This run uses the ASAP7 PDK with modified .lib files. The gates' delay, capacitance and power values were changed, so the results differ from those of the original ASAP7. The other PDK files (.lef, .gds, wire RC) are unchanged.

===== src/rtl/irq_pending_latch.sv =====
// -----------------------------------------------------------------------------
// irq_pending_latch
//   Feeds the 16-bit priority encoder. Rising edges on req_in become sticky
//   pending bits. The encoder's 0..15 code comes back on ack_idx to clear one
//   bit per cycle. Overflow flags mark events that arrived while the bit was
//   already pending. ack_err pulses when an ack names a bit that is not pending.
//
//   Ports
//     clk          system clock, rising-edge active
//     rst_n        asynchronous active-low reset
//     req_in       request levels; a 0->1 change is an event
//     ack_valid    acknowledge strobe
//     ack_idx      index of the pending bit to clear
//     mask_we      mask write strobe        (IRQ_MASK_EN builds only)
//     mask_wdata   new mask, 1 = enabled    (IRQ_MASK_EN builds only)
//     pending_out  pending & mask, drives the encoder input
//     irq_any      OR of pending_out
//     ovf_flags    sticky per-bit overflow flags
//     ack_err      one-cycle pulse on an ack of a non-pending bit
//
//   Build option
//     IRQ_MASK_EN  adds a writable enable mask. Without it the mask is all ones.
// -----------------------------------------------------------------------------
module irq_pending_latch #(
   parameter int N_REQ = 16,
   parameter int IDX_W = 4
) (
   input  logic             clk,
   input  logic             rst_n,
   input  logic [N_REQ-1:0] req_in,
   input  logic             ack_valid,
   input  logic [IDX_W-1:0] ack_idx,
   input  logic             mask_we,
   input  logic [N_REQ-1:0] mask_wdata,
   output logic [N_REQ-1:0] pending_out,
   output logic             irq_any,
   output logic [N_REQ-1:0] ovf_flags,
   output logic             ack_err
);

   localparam logic [N_REQ-1:0] ONE_HOT0 = {{(N_REQ-1){1'b0}}, 1'b1};

   logic [N_REQ-1:0] req_d;
   logic [N_REQ-1:0] pending;
   logic [N_REQ-1:0] ovf_q;
   logic             ack_err_q;
   logic [N_REQ-1:0] mask;

   logic [N_REQ-1:0] req_edge;
   logic [N_REQ-1:0] clr;
   logic [N_REQ-1:0] ovf_set;

   assign req_edge = req_in & ~req_d;
   assign clr      = ack_valid ? (ONE_HOT0 << ack_idx) : '0;
   // An ack in the same cycle as the new event consumes the old pending
   // occurrence, so that event is not counted as an overflow.
   assign ovf_set  = req_edge & pending & ~clr;

   always_ff @(posedge clk or negedge rst_n) begin
      if (!rst_n) begin
         req_d     <= '0;
         pending   <= '0;
         ovf_q     <= '0;
         ack_err_q <= 1'b0;
      end else begin
         req_d     <= req_in;
         // OR-ing the edge in last gives set priority over clear.
         pending   <= (pending & ~clr) | req_edge;
         ovf_q     <= (ovf_q & ~clr) | ovf_set;
         // Checked against raw pending, so masked bits are still acked cleanly.
         ack_err_q <= ack_valid & ~pending[ack_idx];
      end
   end

`ifdef IRQ_MASK_EN
   always_ff @(posedge clk or negedge rst_n) begin
      if (!rst_n) begin
         mask <= '1;
      end else if (mask_we) begin
         mask <= mask_wdata;
      end
   end
`else
   assign mask = '1;

   logic unused_mask_inputs;
   assign unused_mask_inputs = mask_we ^ (^mask_wdata);
`endif

   assign pending_out = pending & mask;
   assign irq_any     = |pending_out;
   assign ovf_flags   = ovf_q;
   assign ack_err     = ack_err_q;

endmodule


===== config.mk =====
export PLATFORM = asap7
export DESIGN_NAME = irq_pending_latch
export DESIGN_NICKNAME = d
export VERILOG_FILES = /design/src/rtl/irq_pending_latch.sv
export SDC_FILE = /design/constraint.sdc
export NUM_CORES = 1
export LEC_CHECK = 0
export BUFFER_PORTS_ARGS = -buffer_cell BUFx2_ASAP7_75t_R
export CAP_MARGIN = 20
export CORE_MARGIN = 2
export CORE_UTILIZATION = 53
export CORNER = WC
export CTS_CLUSTER_SIZE = 30
export DETAILED_ROUTE_END_ITERATION = 16
export PLACE_DENSITY = 0.84
export RECOVER_POWER = 100
export SKIP_LAST_GASP = 1
export SLEW_MARGIN = 30
export SYNTH_ARGS = -nofsm -noshare
export SYNTH_HDL_FRONTEND = slang
export SYNTH_SLANG_ARGS = --single-unit
export TNS_END_PERCENT = 100
export WC_NLDM_LIB_FILES = /design/modified/asap7sc7p5t_AO_RVT_SS_nldm_211120.lib /design/modified/asap7sc7p5t_INVBUF_RVT_SS_nldm_220122.lib /design/modified/asap7sc7p5t_OA_RVT_SS_nldm_211120.lib /design/modified/asap7sc7p5t_SIMPLE_RVT_SS_nldm_211120.lib /design/modified/asap7sc7p5t_SEQ_RVT_SS_nldm_220123.lib

===== constraint.sdc =====
# times in ps, capacitances in fF
create_clock -name clk -period 245 [get_ports clk]
set_input_delay 24.5 -clock clk [delete_from_list [all_inputs] [get_ports clk]]
set_output_delay 24.5 -clock clk [all_outputs]
set_load 1 [all_outputs]

===== asap7_excerpts/config.mk =====
# From asap7/config.mk (excerpt)
# A value set with ?= is a default, which the design's own settings replace.
export DONT_USE_CELLS          = *x1p*_ASAP7* *xp*_ASAP7*
export DONT_USE_CELLS          += SDF* ICG*
export MIN_ROUTING_LAYER       ?= M2
export MIN_CLK_ROUTING_LAYER   ?= M4
export MAX_ROUTING_LAYER       ?= M7

===== asap7_excerpts/tech.lef =====
# From asap7/lef/asap7_tech_1x_201209.lef (excerpt)
LAYER M1
  TYPE ROUTING ;
  DIRECTION VERTICAL ;
  PITCH 0.036 ;
  WIDTH 0.018 ;
END M1
LAYER M2
  TYPE ROUTING ;
  DIRECTION HORIZONTAL ;
  WIDTH 0.018 ;
  PITCH 0.045 0.036 ;
END M2
LAYER M3
  TYPE ROUTING ;
  DIRECTION VERTICAL ;
  PITCH 0.036 ;
  WIDTH 0.018 ;
END M3
LAYER M4
  TYPE ROUTING ;
  DIRECTION HORIZONTAL ;
  PITCH 0.048 ;
  WIDTH 0.024 ;
END M4
LAYER M5
  TYPE ROUTING ;
  DIRECTION VERTICAL ;
  PITCH 0.048 ;
  WIDTH 0.024 ;
END M5
LAYER M6
  TYPE ROUTING ;
  DIRECTION HORIZONTAL ;
  PITCH 0.064 ;
  WIDTH 0.032 ;
END M6
LAYER M7
  TYPE ROUTING ;
  DIRECTION VERTICAL ;
  PITCH 0.064 ;
  WIDTH 0.032 ;
  TYPE ROUTING ;
  DIRECTION VERTICAL ;
END M7
# From asap7/lef/asap7sc7p5t_28_R_1x_220121a.lef (excerpt)
SITE asap7sc7p5t
  CLASS CORE ;
  SIZE 0.054 BY 0.270 ;
END asap7sc7p5t

===== asap7_excerpts/setRC.tcl =====
# From asap7/setRC.tcl (excerpt)
# kohm/um and fF/um, for estimates until the routed wires are extracted.
set_layer_rc -layer M2 -resistance 4.62311E-02 -capacitance 1.84542E-01
set_layer_rc -layer M3 -resistance 3.63251E-02 -capacitance 1.53955E-01
set_layer_rc -layer M4 -resistance 2.03083E-02 -capacitance 1.89434E-01
set_layer_rc -layer M5 -resistance 1.93005E-02 -capacitance 1.71593E-01
set_layer_rc -layer M6 -resistance 1.18619E-02 -capacitance 1.76146E-01
set_layer_rc -layer M7 -resistance 1.25311E-02 -capacitance 1.47030E-01
set_wire_rc -signal -resistance 3.23151E-02 -capacitance 1.73323E-01
set_wire_rc -clock -resistance 5.13971E-02 -capacitance 1.44549E-01

===== asap7_excerpts/modified/cells.lib =====
/* Modified .lib (not the original ASAP7 values) */
/* Excerpt of the modified library that the flow read. Cells: for some kinds of gate, the type with
   the most total area after synthesis of the first run. Some cells of the worst setup path after
   synthesis of the first run are included. Some of that path's arcs have their delay table, with
   only the index points near the path's slews and loads. Further tables are examples, with their
   first few index points only. Units and nominal conditions, the same in each file, are given once.
   Other cells, attributes and tables are omitted. */
/* /design/modified/asap7sc7p5t_AO_RVT_SS_nldm_211120.lib (modified) */
library (asap7sc7p5t_AO_RVT_SS_nldm_211120) {
  delay_model : table_lookup;
  capacitive_load_unit (1,ff);
  leakage_power_unit : "1pW";
  time_unit : "1ps";
  voltage_unit : "1V";
  nom_voltage : 0.63;
  lu_table_template (delay_template_7x7_x1) {
    variable_1 : input_net_transition;
    variable_2 : total_output_net_capacitance;
  }
  cell (AO211x2_ASAP7_75t_R) {
    area : 0.23328;
    pin (Y) {
      direction : output;
      function : "(A1 * A2) + (B) + (C)";
      max_capacitance : 92.16;
      timing () {
        related_pin : "A1";
        timing_sense : positive_unate;
        timing_type : combinational;
        cell_rise (delay_template_7x7_x1) {
          index_1 ("20, 40");
          index_2 ("1.44, 2.88");
          values ( \
            "29.4127, 33.6117", \
            "34.0935, 38.2199" \
          );
        }
      }
    }
    pin (A1) {
      direction : input;
      capacitance : 0.700142;
      rise_capacitance : 0.69262;
      fall_capacitance : 0.700142;
    }
    pin (A2) {
      direction : input;
      capacitance : 0.659002;
      rise_capacitance : 0.655258;
      fall_capacitance : 0.659002;
    }
    pin (B) {
      direction : input;
      capacitance : 0.637442;
      rise_capacitance : 0.630396;
      fall_capacitance : 0.637442;
    }
    pin (C) {
      direction : input;
      capacitance : 0.670415;
      rise_capacitance : 0.670415;
      fall_capacitance : 0.668699;
    }
  }
  cell (AOI21x1_ASAP7_75t_R) {
    area : 0.11664;
    leakage_power () {
      value : 3273.87;
    }
    pin (Y) {
      direction : output;
      function : "(!A1 * !B) + (!A2 * !B)";
      max_capacitance : 23.04;
    }
    pin (A1) {
      direction : input;
      capacitance : 0.854443;
      rise_capacitance : 0.847272;
      fall_capacitance : 0.854443;
    }
    pin (A2) {
      direction : input;
      capacitance : 0.734842;
      rise_capacitance : 0.734842;
      fall_capacitance : 0.732975;
    }
    pin (B) {
      direction : input;
      capacitance : 0.88507;
      rise_capacitance : 0.88507;
      fall_capacitance : 0.883319;
    }
  }
}
/* /design/modified/asap7sc7p5t_INVBUF_RVT_SS_nldm_220122.lib (modified) */
library (asap7sc7p5t_INVBUF_RVT_SS_nldm_211120) {
  lu_table_template (delay_template_7x7_x1) {
    variable_1 : input_net_transition;
    variable_2 : total_output_net_capacitance;
  }
  cell (BUFx12f_ASAP7_75t_R) {
    area : 0.26244;
    leakage_power () {
      value : 17652;
    }
    pin (Y) {
      direction : output;
      function : "A";
      max_capacitance : 368.64;
      timing () {
        related_pin : "A";
        timing_sense : positive_unate;
        timing_type : combinational;
        cell_rise (delay_template_7x7_x1) {
          index_1 ("5, 10, 20");
          index_2 ("5.76, 11.52");
          values ( \
            "17.1528, 20.3817", \
            "18.7131, 21.9429", \
            "21.6959, 24.9046" \
          );
        }
      }
    }
    pin (A) {
      direction : input;
      capacitance : 2.08876;
      rise_capacitance : 2.08876;
      fall_capacitance : 2.08783;
    }
  }
  cell (INVx1_ASAP7_75t_R) {
    area : 0.04374;
    leakage_power () {
      value : 1279.96;
    }
    pin (Y) {
      direction : output;
      function : "!A";
      max_capacitance : 46.08;
    }
    pin (A) {
      direction : input;
      capacitance : 0.451437;
      rise_capacitance : 0.451437;
      fall_capacitance : 0.450927;
    }
  }
  cell (INVx2_ASAP7_75t_R) {
    area : 0.05832;
    pin (Y) {
      direction : output;
      function : "!A";
      max_capacitance : 92.16;
      timing () {
        related_pin : "A";
        timing_sense : negative_unate;
        timing_type : combinational;
        cell_fall (delay_template_7x7_x1) {
          index_1 ("20, 40, 80");
          index_2 ("1.44, 2.88");
          values ( \
            "14.8227, 19.6512", \
            "19.9921, 26.7141", \
            "26.9879, 36.5402" \
          );
        }
      }
    }
    pin (A) {
      direction : input;
      capacitance : 0.865301;
      rise_capacitance : 0.865301;
      fall_capacitance : 0.863967;
    }
  }
}
/* /design/modified/asap7sc7p5t_OA_RVT_SS_nldm_211120.lib (modified) */
library (asap7sc7p5t_OA_RVT_SS_nldm_211120) {
  lu_table_template (delay_template_7x7_x1) {
    variable_1 : input_net_transition;
    variable_2 : total_output_net_capacitance;
  }
  power_lut_template (power_template_7x7_x1) {
    variable_1 : input_transition_time;
    variable_2 : total_output_net_capacitance;
  }
  cell (OA211x2_ASAP7_75t_R) {
    area : 0.11664;
    pin (Y) {
      direction : output;
      function : "(A1 * B * C) + (A2 * B * C)";
      max_capacitance : 92.16;
      timing () {
        related_pin : "A2";
        timing_sense : positive_unate;
        timing_type : combinational;
        cell_fall (delay_template_7x7_x1) {
          index_1 ("10, 20, 40, 80");
          index_2 ("1.44, 2.88");
          values ( \
            "45.5059, 51.0712", \
            "47.732, 53.2841", \
            "53.0072, 58.5589", \
            "64.1959, 69.7337" \
          );
        }
      }
    }
    pin (A1) {
      direction : input;
      capacitance : 0.420842;
      rise_capacitance : 0.41855;
      fall_capacitance : 0.420842;
    }
    pin (A2) {
      direction : input;
      capacitance : 0.447705;
      rise_capacitance : 0.447705;
      fall_capacitance : 0.447286;
    }
    pin (B) {
      direction : input;
      capacitance : 0.339396;
      rise_capacitance : 0.339396;
      fall_capacitance : 0.33474;
    }
    pin (C) {
      direction : input;
      capacitance : 0.348895;
      rise_capacitance : 0.348895;
      fall_capacitance : 0.34249;
    }
  }
  cell (OA21x2_ASAP7_75t_R) {
    area : 0.10206;
    leakage_power () {
      value : 6114.42;
    }
    pin (Y) {
      direction : output;
      function : "(A1 * B) + (A2 * B)";
      max_capacitance : 92.16;
      internal_power () {
        related_pin : "B";
        when : "(!A1 * A2)";
        rise_power (power_template_7x7_x1) {
          index_1 ("5, 10");
          index_2 ("1.44, 2.88, 5.76");
          values ( \
            "0.104617, 0.109213, 0.113495", \
            "0.103153, 0.107587, 0.111943" \
          );
        }
      }
    }
    pin (A1) {
      direction : input;
      capacitance : 0.477095;
      rise_capacitance : 0.472748;
      fall_capacitance : 0.477095;
    }
    pin (A2) {
      direction : input;
      capacitance : 0.504919;
      rise_capacitance : 0.504919;
      fall_capacitance : 0.504195;
    }
    pin (B) {
      direction : input;
      capacitance : 0.494395;
      rise_capacitance : 0.494395;
      fall_capacitance : 0.488759;
    }
  }
  cell (OAI21x1_ASAP7_75t_R) {
    area : 0.11664;
    pin (Y) {
      direction : output;
      function : "(!A1 * !A2) + (!B)";
      max_capacitance : 46.08;
      timing () {
        related_pin : "A1";
        timing_sense : negative_unate;
        timing_type : combinational;
        cell_rise (delay_template_7x7_x1) {
          index_1 ("20, 40");
          index_2 ("0.72, 1.44");
          values ( \
            "17.789, 22.0348", \
            "22.6514, 27.6908" \
          );
        }
      }
    }
    pin (A1) {
      direction : input;
      capacitance : 0.956263;
      rise_capacitance : 0.956263;
      fall_capacitance : 0.947186;
    }
    pin (A2) {
      direction : input;
      capacitance : 0.813161;
      rise_capacitance : 0.813161;
      fall_capacitance : 0.811424;
    }
    pin (B) {
      direction : input;
      capacitance : 1.08583;
      rise_capacitance : 1.08498;
      fall_capacitance : 1.08583;
    }
  }
}
/* /design/modified/asap7sc7p5t_SIMPLE_RVT_SS_nldm_211120.lib (modified) */
library (asap7sc7p5t_SIMPLE_RVT_SS_nldm_211120) {
  lu_table_template (delay_template_7x7_x1) {
    variable_1 : input_net_transition;
    variable_2 : total_output_net_capacitance;
  }
  power_lut_template (power_template_7x7_x1) {
    variable_1 : input_transition_time;
    variable_2 : total_output_net_capacitance;
  }
  cell (AND2x2_ASAP7_75t_R) {
    area : 0.08748;
    leakage_power () {
      value : 5307.38;
    }
    pin (Y) {
      direction : output;
      function : "(A * B)";
      max_capacitance : 92.16;
      timing () {
        related_pin : "A";
        timing_sense : positive_unate;
        timing_type : combinational;
        cell_rise (delay_template_7x7_x1) {
          index_1 ("5, 10");
          index_2 ("1.44, 2.88, 5.76");
          values ( \
            "17.5656, 21.0877, 27.2912", \
            "18.4508, 21.9711, 28.1789" \
          );
        }
      }
    }
    pin (A) {
      direction : input;
      capacitance : 0.487771;
      rise_capacitance : 0.487771;
      fall_capacitance : 0.476498;
    }
    pin (B) {
      direction : input;
      capacitance : 0.534523;
      rise_capacitance : 0.533978;
      fall_capacitance : 0.534523;
    }
  }
  cell (NAND2x1_ASAP7_75t_R) {
    area : 0.08748;
    leakage_power () {
      value : 2641.54;
    }
    pin (Y) {
      direction : output;
      function : "(!A) + (!B)";
      max_capacitance : 46.08;
      timing () {
        related_pin : "A";
        timing_sense : negative_unate;
        timing_type : combinational;
        cell_rise (delay_template_7x7_x1) {
          index_1 ("5, 10");
          index_2 ("0.72, 1.44");
          values ( \
            "9.96349, 13.1228", \
            "11.0579, 14.2443" \
          );
        }
      }
      internal_power () {
        related_pin : "B";
        rise_power (power_template_7x7_x1) {
          index_1 ("5, 10");
          index_2 ("0.72, 1.44, 2.88");
          values ( \
            "0.133157, 0.137322, 0.140352", \
            "0.127688, 0.132904, 0.136516" \
          );
        }
      }
    }
    pin (A) {
      direction : input;
      capacitance : 1.10063;
      rise_capacitance : 1.10063;
      fall_capacitance : 1.06198;
    }
    pin (B) {
      direction : input;
      capacitance : 1.10009;
      rise_capacitance : 1.09998;
      fall_capacitance : 1.10009;
    }
  }
  cell (NOR2x1_ASAP7_75t_R) {
    area : 0.08748;
    leakage_power () {
      value : 3624.78;
    }
    pin (Y) {
      direction : output;
      function : "(!A * !B)";
      max_capacitance : 46.08;
      timing () {
        related_pin : "A";
        timing_sense : negative_unate;
        timing_type : combinational;
        cell_rise (delay_template_7x7_x1) {
          index_1 ("5, 10, 20");
          index_2 ("0.72, 1.44, 2.88");
          values ( \
            "14.363, 19.1526, 28.6273", \
            "16.0441, 20.8692, 30.3828", \
            "18.9543, 23.8155, 33.3869" \
          );
        }
      }
    }
    pin (A) {
      direction : input;
      capacitance : 0.836782;
      rise_capacitance : 0.812652;
      fall_capacitance : 0.836782;
    }
    pin (B) {
      direction : input;
      capacitance : 0.850532;
      rise_capacitance : 0.850532;
      fall_capacitance : 0.848999;
    }
  }
  cell (OR3x1_ASAP7_75t_R) {
    area : 0.08748;
    leakage_power () {
      value : 2727.95;
    }
    pin (Y) {
      direction : output;
      function : "(A) + (B) + (C)";
      max_capacitance : 46.08;
      timing () {
        related_pin : "A";
        timing_sense : positive_unate;
        timing_type : combinational;
        cell_rise (delay_template_7x7_x1) {
          index_1 ("5, 10, 20");
          index_2 ("0.72, 1.44");
          values ( \
            "22.1384, 27.7469", \
            "24.1454, 29.7814", \
            "28.1479, 33.754" \
          );
        }
      }
    }
    pin (A) {
      direction : input;
      capacitance : 0.593113;
      rise_capacitance : 0.593113;
      fall_capacitance : 0.592314;
    }
    pin (B) {
      direction : input;
      capacitance : 0.551775;
      rise_capacitance : 0.544654;
      fall_capacitance : 0.551775;
    }
    pin (C) {
      direction : input;
      capacitance : 0.552338;
      rise_capacitance : 0.542689;
      fall_capacitance : 0.552338;
    }
  }
  cell (TIEHIx1_ASAP7_75t_R) {
    area : 0.04374;
    leakage_power () {
      value : 2.78744;
    }
    pin (H) {
      direction : output;
      function : "1";
    }
  }
}
/* /design/modified/asap7sc7p5t_SEQ_RVT_SS_nldm_220123.lib (modified) */
library (asap7sc7p5t_SEQ_RVT_SS_nldm_220123) {
  lu_table_template (delay_template_7x7) {
    variable_1 : input_net_transition;
    variable_2 : total_output_net_capacitance;
  }
  power_lut_template (passive_power_template_7x1) {
    variable_1 : input_transition_time;
  }
  cell (DFFASRHQNx1_ASAP7_75t_R) {
    area : 0.37908;
    leakage_power () {
      value : 9490.4;
    }
    pin (QN) {
      direction : output;
      function : "IQN";
      max_capacitance : 46.08;
      timing () {
        related_pin : "CLK";
        timing_sense : non_unate;
        timing_type : rising_edge;
        cell_rise (delay_template_7x7) {
          index_1 ("5, 10");
          index_2 ("0.72, 1.44, 2.88, 5.76");
          values ( \
            "68.6241, 76.0231, 88.2922, 108.598", \
            "70.3003, 77.7127, 89.9783, 110.284" \
          );
        }
      }
    }
    pin (CLK) {
      direction : input;
      capacitance : 0.48606;
      rise_capacitance : 0.48606;
      fall_capacitance : 0.485404;
      internal_power () {
        when : "(!D * !RESETN * !SETN * !QN)";
        rise_power (passive_power_template_7x1) {
          index_1 ("5, 10, 20");
          values ( \
            "0.159201, 0.158022, 0.156155" \
          );
        }
      }
    }
    pin (D) {
      direction : input;
      capacitance : 0.591148;
      rise_capacitance : 0.591148;
      fall_capacitance : 0.584296;
    }
    pin (RESETN) {
      direction : input;
      capacitance : 0.788508;
      rise_capacitance : 0.788508;
      fall_capacitance : 0.785194;
    }
    pin (SETN) {
      direction : input;
      capacitance : 1.14958;
      rise_capacitance : 1.14958;
      fall_capacitance : 1.14901;
    }
    ff (IQN,IQNN) {
      clear : "!SETN";
      clocked_on : "CLK";
      next_state : "!D";
      preset : "!RESETN";
    }
  }
}

The following results are with the modified .lib, not the original.
# Use of the excerpt's cells after synthesis of the first run
# synth_cell_usage
cell_type	count	area_um2
DFFASRHQNx1	49	18.575
NAND2x1	33	2.887
OA21x2	16	1.633
INVx1	33	1.443
AOI21x1	12	1.400
AND2x2	8	0.700
AO211x2	3	0.700
OAI21x1	5	0.583
BUFx12f	2	0.525
NOR2x1	5	0.437
OA211x2	3	0.350
OR3x1	4	0.350
INVx2	3	0.175
TIEHIx1	1	0.044
types not in the excerpt (8)	30	2.872
total	207	32.674

# Worst setup path after synthesis of the first run, arc by arc
# Ideal clock, no wire load.
# synth_path_start
kind	reg-to-reg
launch_clock_arrival_ps	0.0
# synth_arcs
cell_type	arc	edges	input_slew_ps	load_fF	cell_delay_ps
DFFASRHQNx1	CLK to QN	rise to rise	0.0	2.33	81.9
INVx2	A to Y	rise to fall	49.4	1.45	21.7
OA211x2	A2 to Y	fall to fall	22.1	0.95	46.4
OAI21x1	A1 to Y	fall to rise	20.0	0.69	17.6
AO211x2	A1 to Y	rise to rise	21.7	0.59	27.3
# synth_capture
t_arrival_ps	194.9
required_time_ps	214.8
setup_slack_ps	19.9

The following results are with the modified .lib, not the original.
==> results of run 1 <==
## worst max-delay path by stage
stage                        end  slack [ps]  cells past startpoint
2_1_floorplan  ack_err$_DFF_PN0_          20                      4
3_3_place_gp   ack_err$_DFF_PN0_          17                      4
3_5_place_dp   ack_err$_DFF_PN0_          15                      4
4_1_cts                  irq_any         -51                      4
5_1_grt                  irq_any         -61                      4
6_report                 irq_any         -49                      4
## metrics by stage
stage / setup slack, ps / power [mW] / hold WS, ps / area (sq um)
after floorplan: 19.90 / 0.1763 / -1.205 / 34.77
after detailed placement: 14.55 / 0.2008 / 31.38 / 40.66
after global routing: -60.58 / 0.3134 / -0.7948 / 48.41
after global placement: 17.05 / 0.1996 / 31.34 / 40.66
final: -48.53 / 0.3003 / 0.7228 / 48.41
after CTS: -51.19 / 0.2975 / 1.344 / 47.56
## cells in the final DEF, fill, tap and decap left out, types with 2 or more instances in the layout
cell	n
BUFx2	110
DFFASRHQNx1	49
TIEHIx1	49
BUFx3	44
NAND2x1	33
INVx1	24
OA21x2	16
AO21x1	13
AOI21x1	12
AND2x2	8
INVx2	7
INVx3	7
AND3x1	6
NOR2x1	5
OAI21x1	5
OR3x1	4
AND4x1	4
OA211x2	3
AO211x2	3
AND5x1	2
BUFx4f	2
BUFx6f	2
## per-layer routing
layer	up-vias	share of wire (%)
M5	0	3.4
M4	35	13
M2	1395	33
M1	1018	-
M6	0	0
M3	164	51
M7	-	0
## what timing repair did
action | in CTS | in global routing
pin swaps | 3 | 2
gates resized for setup | 24 | 20
hold buffers | 56 | 0
setup buffers | 21 | 10
endpoints found under the setup margin | 16 | 31
gates cloned | 0 | 0
endpoints found under the hold margin | 95 | 0
## final cells by class
class	instances	area, sq um	area share (%)
timing repair buffer	151	11.80	24.37
tie	49	2.143	4.428
clock buffer	7	0.5978	1.235
tap	56	1.633	3.373
sequential	49	18.57	38.37
clock inverter	1	0.07290	0.1506
multi-input combinational	116	11.69	24.16
inverter	37	1.895	3.916
## kinds of logic after synthesis
logic type	Yosys count
AOI/OAI and AO/OA	53
DFF	49
buffers and inverters	41
and+or+nand+nor	63
other	1
## worst max-delay path: cells and delay by family (launching register included)
family / cells / cell delay (ps)
AND/OR/NAND/NOR: 3 / 76
buffers and inverters: 1 / 21
flip-flops: 1 / 102
## registers in the layout (all words and copies together), names as in the netlist
register and flops:
ack_err 1, ovf_flags 16, pending 16, req_d 16
## report_power, final
group	switching (mW)	internal (mW)
combinational	0.0443	0.0363
sequential	0.00699	0.129
clock	0.0593	0.0229
total	0.111	0.189
==> metrics.md, run 1 <==
| Metric | Value |
|---|---|
| Outcome | finished with violations |
| Failing checks | negative setup slack |
| Reg-to-Reg End | ack_err$_DFF_PN0_ |
| Worst Hold Path EP | ovf_flags[5]$_DFF_PN0_ |
| XOR/XNOR share of the synthesized area | 0% |
| Adder-Cell Fraction of Synth Area | 0% |
| Reg2Reg Launch Point | pending[7]$_DFF_PN0_ |
| Htree depth | 2 |
| TritonCTS buffer count | 5 |
| M3 Routed Length | 375 um |
| Final Critical Period | 293.5 ps |
| Pin slew with the least headroom to its limit | 297.1 ps |
| WHS Path Cells | 4 |
| Synth warnings | 1 |
| Kind of critical path | reg2out |
| IO Port Bufs | 56 |
| M2 usage in global routing | 13.36% |
| CP Launch Type | flip-flop |
| Post-route insts no fill | 466 |
| Cell with the most instances after synthesis | DFFASRHQNx1 |
| DR vias/cell | 5.605 |
| Cell variety after synth | 22 |
| Largest net degree at the start of global routing | 50 |
| Vias | 2612 |
| Slowest cell on crit path | DFFASRHQNx1 |
| Compound-Gate Fraction of Synth Area | 18.38% |
| Share of layout cells above drive strength 1 | 49.51% |
| Critical Path RT | 221 ps |
| Sequential share of the synthesized area | 56.85% |
| CTS clock-pin slew for the worst setup and hold paths | 59 ps |
| Cells along the critical path | AND4x1, AND5x1, NAND2x1, BUFx3 |
| Max Fanout on Critical Path | 4 |
| Starting Density | 55.58% |
| Ys flop type | DFFASRHQNx1 |
| Synth top area share | 56.85% |
| Most frequent cells after synthesis | DFFASRHQNx1 (49), INVx1 (33), NAND2x1 (33) |
| First-pass GRT wire length | 1.191 mm |
| Slowest stage delay, CP | 102 ps |
| Fin. Hold Viols | 0 |
| Unrepaired setup endpoints after global routing | yes |
| # nets final | 449 |
| Area of the mapped netlist | 32.67 sq um |
| Antenna diodes | 0 |
| Final TNS setup | -257.5 ps |
| M4 GRT Util | 3.524% |
| Gp weighted congestion | 0.5374 |
| Mapped Cells | 207 |
| Final wirelength | 734 um |
| Core ar. | 58.79 sq um |
| # rows | 28 |
| Syn_area_per_cell | 0.1578 sq um |
| M4 WL | 92 um |
| Placed insts | 372 |
| # setup viols final | 16 |
| VDD IR-drop max | 1.875 mV |
| Cell accounting for the most synthesized area | DFFASRHQNx1 |
| Worst Setup End Kind | output pin |
| Iter 0 DRT Violations | 72 |
| Cells on worst reg2reg path | 6 |
| Combinational family with the most area after synthesis | compound AO/OA/AOI/OAI gates |
| Wire length on M2 | 240 um |
| Leakage | 1028 nW |
| HPWL Detailed | 501.2 um |
| Max-slew violation count | 0 |
| Clock Latency Late Sink | 70 ps |
| Crit path from | pending[5]$_DFF_PN0_ |
| Grt M3 use | 13.39% |
| Number of synthesized register bits | 49 |
| Die area | 140.4 sq um |
| Vias in the first global route | 2543 |
| Max Fclk | 3407 MHz |
| Die Y | 11.85 um |
| Drt first pass iters | 3 |
| Clk_skew | 9.031 ps |
| DRC Markers | 0 |
| Post-synth ARST share | 100.0% |
| Power per cell area | 6204 nW/um^2 |
| Final Core Density | 82.34% |
| Top Usage Layer GRT | M3 |
| Min-delay src | ack_idx[0] |
| # IOs | 74 |
| Relative slew slack | 7.147% |
| Clock Sinks | 49 |
| Final ANT Viol Nets | 0 |
| DIE WIDTH | 11.85 um |
| Arr. time, crit path | 269 ps |
| Area share of and/or/nand/nor cells after synthesis | 17.40% |
| Max-capacitance violation count | 0 |
| Max Buffers Root-to-Sink | 2 |
| R2R Setup Slk | -20 ps |
| Period utilization | 119.8% |
| Final WS setup | -48.53 ps |
| FILL cells | 281 |
| Root buf cell | BUFx2 |
| GRT Util Overall | 6.553% |
| Area contributors post-synth | DFFASRHQNx1 (57%), NAND2x1 (8.8%), OA21x2 (5.0%), INVx1 (4.4%), AOI21x1 (4.3%) |
| Layout area overhead | 48.15% |
| Hold crit path type | in2reg |
| CTS tree | done |
| GRT overflow | 0 |
| Routed WL per cell | 1.575 um |
Power figures use the tool's default switching activity.
==> run 2: changes to the inputs <==
--- a/config.mk
+++ b/config.mk
@@ -6,9 +6,10 @@
 export NUM_CORES = 1
 export LEC_CHECK = 0
 export BUFFER_PORTS_ARGS = -buffer_cell BUFx2_ASAP7_75t_R
-export CAP_MARGIN = 20
+export CELL_PAD_IN_SITES_DETAIL_PLACEMENT = 2
+export CELL_PAD_IN_SITES_GLOBAL_PLACEMENT = 2
 export CORE_MARGIN = 2
-export CORE_UTILIZATION = 53
+export CORE_UTILIZATION = 35
 export CORNER = WC
 export CTS_CLUSTER_SIZE = 30
 export DETAILED_ROUTE_END_ITERATION = 16
The following results are with the modified .lib, not the original.
==> metrics.md, run 2 (synthesis gave the netlist of run 1 again) <==
| Metric | Value |
|---|---|
| Outcome | finished with violations |
| Failing checks | negative setup slack |
| Share of layout cells above drive strength 1 | 49.88% |
| Max-capacitance violation count | 0 |
| Hold crit path type | in2reg |
| Sw Ratio | 38.17% |
| Worst Setup End Kind | output pin |
| Starting Density | 36.17% |
| CTS clock-pin slew for the worst setup and hold paths | 61 ps |
| Clock Sinks | 49 |
| Post-DP Area | 41.25 sq um |
| Unrepaired setup endpoints after global routing | yes |
| Period utilization | 120.9% |
| Drt first pass iters | 2 |
| First-pass GRT wire length | 1.418 mm |
| Iter 0 DRT Violations | 76 |
| # rows | 35 |
| Htree depth | 2 |
| Layout area overhead | 51.23% |
| Placed insts | 388 |
| Routed WL per cell | 1.907 um |
| Power per cell area | 6107 nW/um^2 |
| Root buf cell | BUFx2 |
| Max Fclk | 3375 MHz |
| Antenna diodes | 0 |
| Post-route insts no fill | 483 |
| # IOs | 74 |
| Clock power frac | 26.0% |
| Fin. Hold Viols | 0 |
| Clock Latency Late Sink | 71 ps |
| Min-delay src | req_in[13] |
| Die Y | 13.66 um |
| GRT overflow | 0 |
| Final ANT Viol Nets | 0 |
| Internal power | 185.5 uW |
| Sequential share of power | 45.3% |
| Slowest cell on crit path | DFFASRHQNx1 |
| Critical Path RT | 221 ps |
| Leakage | 1071 nW |
| Final wirelength | 921 um |
| Core ar. | 90.32 sq um |
| Vias in the first global route | 2742 |
| M4 WL | 79 um |
| # nets final | 452 |
| CTS tree | done |
| Commonest non-fill, non-tap cells in the layout | BUFx2 (97), BUFx3 (58), DFFASRHQNx1 (49), TIEHIx1 (49), NAND2x1 (33) |
| Crit path from | pending[13]$_DFF_PN0_ |
| Cells on worst reg2reg path | 6 |
| IO Port Bufs | 56 |
| Slowest stage delay, CP | 99 ps |
| Pre-CTS setup slack | 11.44 ps |
| Cell area after layout | 49.41 sq um |
| Commonest non-fill, non-tap cell in the layout | BUFx2 |
| Die area | 186.6 sq um |
| FILL cells | 643 |
| Clk_skew | 8.667 ps |
| Final WS setup | -51.33 ps |
| Pin slew with the least headroom to its limit | 307.1 ps |
| Wire length on M2 | 322 um |
| Max Buffers Root-to-Sink | 2 |
| Max-slew violation count | 0 |
| # setup viols final | 16 |
| Kind of critical path | reg2out |
| CP Launch Type | flip-flop |
| DIE WIDTH | 13.66 um |
| DR vias/cell | 5.538 |
| Arr. time, crit path | 272 ps |
| Largest net degree at the start of global routing | 50 |
| Gp weighted congestion | 0.5294 |
| DRC Markers | 0 |
| Relative slew slack | 4.042% |
| Logic pwr share | 28.7% |
| Cells along the critical path | AND4x1, AND5x1, NAND2x1, BUFx3 |
| Final Critical Period | 296.3 ps |
| Net Sw Power | 115.2 uW |
| M3 Routed Length | 483 um |
| WHS Path Cells | 4 |
| Reg2Reg Launch Point | pending[7]$_DFF_PN0_ |
| HPWL Detailed | 580.8 um |
| VDD IR-drop max | 1.818 mV |
| GRT Util Overall | 6.003% |
| Vias | 2675 |
| Max Fanout on Critical Path | 2 |
| TritonCTS buffer count | 5 |
==> run 2: cell count changes in the layout (fill, tap and decap cells not counted), sizes merged <==
cell / before / now
BUF: 158 / 160
INV: 38 / 39
==> run 2: repair_timing <==
item / CTS / global route
setup buffers: 22 / 13
hold endpoints to repair: 97 / 0
endpoints found under the setup margin: 18 / 34
pin swaps: 2 / 0
hold buffers: 55 / 0
resized for setup: 33 / 17
==> run 2: layout make-up <==
type	count	area, sq um	share of cell area [%]
Inverter	37	1.939	3.924
Clock buffer	6	0.4374	0.8852
Sequential cell	49	18.57	37.59
Tie cell	49	2.143	4.338
Timing Repair Buffer	154	12.44	25.17
Clock inverter	2	0.1458	0.2951
Tap cell	70	2.041	4.131
Multi-Input combinational cell	116	11.69	23.66
==> run 2: critical path, delay by kind of cell, from the launching register on <==
kind	cells	cell delay, ps
buffers and inverters	1	22
flip-flops	1	99
AND/OR/NAND/NOR	3	80
==> run 2: worst paths after layout <==
kind	end	slack, ps
setup / recovery	irq_any	-51
hold / removal	req_d[13]$_DFF_PN0_	7
setup reg to reg	ack_err$_DFF_PN0_	-19
hold reg to reg	pending[6]$_DFF_PN0_	72
max in group asynchronous	req_d[10]$_DFF_PN0_	110
min in group asynchronous	req_d[14]$_DFF_PN0_	60
==> run 2: power groups by stage <==
stage	Combinational [mW]	Sequential (mW)	Clock, mW
2_1_floorplan	0.0354	0.141	0
3_3_place_gp	0.0595	0.142	0
3_5_place_dp	0.0605	0.142	0
4_1_cts	0.0807	0.137	0.0809
5_1_grt	0.0924	0.138	0.0852
6_report	0.0865	0.137	0.0786
==> run 2: stage by stage <==
step / utilization (%) / TNS, ps / hold slack (ps) / power [mW]
global route: 54.71 / -544.6 / 2.030 / 0.3152
detailed placement: 45.67 / 0 / 31.49 / 0.2026
finish: 54.71 / -269.3 / 6.861 / 0.3018
CTS: 53.49 / -279.1 / 5.362 / 0.2984
global placement: 45.67 / 0 / 31.44 / 0.2012
floorplan: - / 0 / -1.205 / 0.1763
==> run 2: per-layer routing <==
metal  share of wire, %  GRT usage [%]  up-vias
M1                    -              -     1024
M2                   35          11.33     1492
M3                   52          13.28      121
M4                  8.6          2.714       38
M5                  3.9          1.766        0
M6                    0              0        0
M7                    0              0        -
==> run 3: changes to the inputs <==
--- a/config.mk
+++ b/config.mk
@@ -13,7 +13,7 @@
 export CORNER = WC
 export CTS_CLUSTER_SIZE = 30
 export DETAILED_ROUTE_END_ITERATION = 16
-export PLACE_DENSITY = 0.84
+export PLACE_DENSITY = 0.86
 export RECOVER_POWER = 100
 export SKIP_LAST_GASP = 1
 export SLEW_MARGIN = 30
The following results are with the modified .lib, not the original.
==> metrics.md, run 3 (synthesis gave the netlist of run 1 again) <==
| Metric | Value |
|---|---|
| Drt first pass iters | 3 |
| Reg-to-Reg End | ack_err$_DFF_PN0_ |
| Post-DP Area | 41.25 sq um |
| Vias | 2715 |
| Max-slew violation count | 0 |
| Cells along the critical path | AND4x1, AND5x1, NAND2x1, BUFx3 |
| Failing checks | negative setup slack |
| Root buf cell | BUFx2 |
| Final Critical Period | 313.5 ps |
| Critical Path RT | 221 ps |
| Power Total | 304.9 uW |
| Routed WL per cell | 2.185 um |
| DRC Markers | 0 |
| Clock Latency Late Sink | 69 ps |
| Cell area after layout | 49.25 sq um |
| Slowest stage delay, CP | 109 ps |
| Power per cell area | 6190 nW/um^2 |
| Antenna diodes | 0 |
| Slowest cell on crit path | DFFASRHQNx1 |
| GRT Util Overall | 5.954% |
| Cells on worst reg2reg path | 6 |
| Net Sw Power | 116.2 uW |
| Sequential share of power | 45.0% |
| Final ANT Viol Nets | 0 |
| Worst Setup End Kind | output pin |
| Pin slew with the least headroom to its limit | 309.2 ps |
| Reg2Reg Launch Point | pending[6]$_DFF_PN0_ |
| Max-capacitance violation count | 0 |
| CTS clock-pin slew for the worst setup and hold paths | 60 ps |
| Hold crit path type | in2reg |
| R2R Setup Slk | -25 ps |
| HPWL Detailed | 590.5 um |
| TritonCTS buffer count | 5 |
| Sw Ratio | 38.10% |
| M2 usage in global routing | 11.78% |
| # nets final | 451 |
| Vias in the first global route | 2657 |
| Share of layout cells above drive strength 1 | 49.88% |
| WHS Path Cells | 4 |
| Die area | 186.6 sq um |
| Crit-path leading delay family | flip-flops |
| IO Port Bufs | 56 |
| Arr. time, crit path | 289 ps |
| Commonest non-fill, non-tap cell in the layout | BUFx2 |
| Relative slew slack | 3.387% |
| # IOs | 74 |
| Period utilization | 127.9% |
| Fin. Hold Viols | 0 |
| Commonest non-fill, non-tap cells in the layout | BUFx2 (97), BUFx3 (57), DFFASRHQNx1 (49), TIEHIx1 (49), NAND2x1 (33) |
| Final WS setup | -68.46 ps |
| Grt M3 use | 13.23% |
| Max Fanout on Critical Path | 5 |
| GRT overflow | 0 |
| Core ar. | 90.32 sq um |
| Leakage | 1067 nW |
| Htree depth | 2 |
| First-pass GRT wire length | 1.411 mm |
| Total buffers and inverters traversed by the critical path | 1 |
| Max Fclk | 3190 MHz |
| Starting Density | 36.17% |
| Clock Sinks | 49 |
| Internal power | 187.7 uW |
| DR vias/cell | 5.644 |
| Worst Hold Path EP | ovf_flags[7]$_DFF_PN0_ |
| Iter 0 DRT Violations | 61 |
| DIE WIDTH | 13.66 um |
| # rows | 35 |
| Clock power frac | 26.4% |
| Largest net degree at the start of global routing | 50 |
| Outcome | finished with violations |
| CTS tree | done |
| # setup viols final | 17 |
| VDD IR-drop max | 2.140 mV |
| Min-delay src | ack_idx[0] |
| Die Y | 13.66 um |
| Kind of critical path | reg2out |
| Unrepaired setup endpoints after global routing | yes |
| Gp weighted congestion | 0.5292 |
| Layout area overhead | 50.74% |
| Max Buffers Root-to-Sink | 2 |
| Clk_skew | 8.417 ps |
| Top Usage Layer GRT | M3 |
| M4 GRT Util | 2.779% |
| Final wirelength | 1.051 mm |
| CP Launch Type | flip-flop |
| Logic pwr share | 28.5% |
run 3: worst min-delay path, delay by kind of cell:
kind	cells	cell delay, ps
simple gates	1	29
buf+inv	2	41
compound gates	1	12
run 3: through the flow:
stage | setup TNS (ps) | setup WS (ps) | hold slack (ps) | util (%) | instances
after floorplan | 0 | 19.90 | -1.205 | - | 255
after global placement | 0 | 15.44 | 31.47 | 45.67 | 388
after detailed placement | 0 | 10.95 | 31.53 | 45.67 | 388
after CTS | -264.5 | -63.35 | 1.683 | 53.24 | 469
after global routing | -521.1 | -82.88 | 5.067 | 54.53 | 481
final | -316.2 | -68.46 | 5.344 | 54.53 | 481
run 3: final cells by class:
cell class	instances	area, sq um
Timing Repair Buffer	153	12.35
Multi-Input combinational cell	116	11.69
Fill cell	630	41.07
Sequential cell	49	18.57
Tap cell	70	2.041
Inverter	37	1.895
Tie cell	49	2.143
Clock buffer	7	0.5540
run 3: power by group through the flow:
stage                     combinational [mW]  sequential (mW)  clock (mW)
after detailed placement              0.0607            0.142           0
after CTS                             0.0797            0.137      0.0811
final                                 0.0870            0.137      0.0806
after floorplan                       0.0354            0.141           0
after global routing                  0.0928            0.138      0.0864
after global placement                0.0595            0.142           0
run 3: repair_timing:
item                                   CTS  global route
setup endpoints to repair               17            27
pin swaps                                4             3
gates resized for setup                 29            11
hold buffers                            54             1
endpoints found under the hold margin   95             1
setup buffers                           21            14
run 3: worst max-delay path by stage:
stage / slack (ps) / depth (start not counted) / endpoint / from
2_1_floorplan: 20 / 4 / ack_err$_DFF_PN0_ / pending[5]$_DFF_PN0_
3_3_place_gp: 15 / 4 / ack_err$_DFF_PN0_ / pending[5]$_DFF_PN0_
3_5_place_dp: 11 / 4 / ack_err$_DFF_PN0_ / pending[5]$_DFF_PN0_
4_1_cts: -63 / 4 / irq_any / pending[14]$_DFF_PN0_
5_1_grt: -83 / 4 / irq_any / pending[14]$_DFF_PN0_
6_report: -68 / 4 / irq_any / pending[14]$_DFF_PN0_
run 3: metal layers:
| metal | share of wire, % | vias up | routed length (um) |
|---|---|---|---|
| M7 | 0 | - | 0 |
| M2 | 34 | 1520 | 362 |
| M1 | - | 1021 | - |
| M3 | 54 | 138 | 569 |
| M6 | 0 | 0 | 0 |
| M4 | 8.2 | 36 | 86 |
| M5 | 3.1 | 0 | 33 |
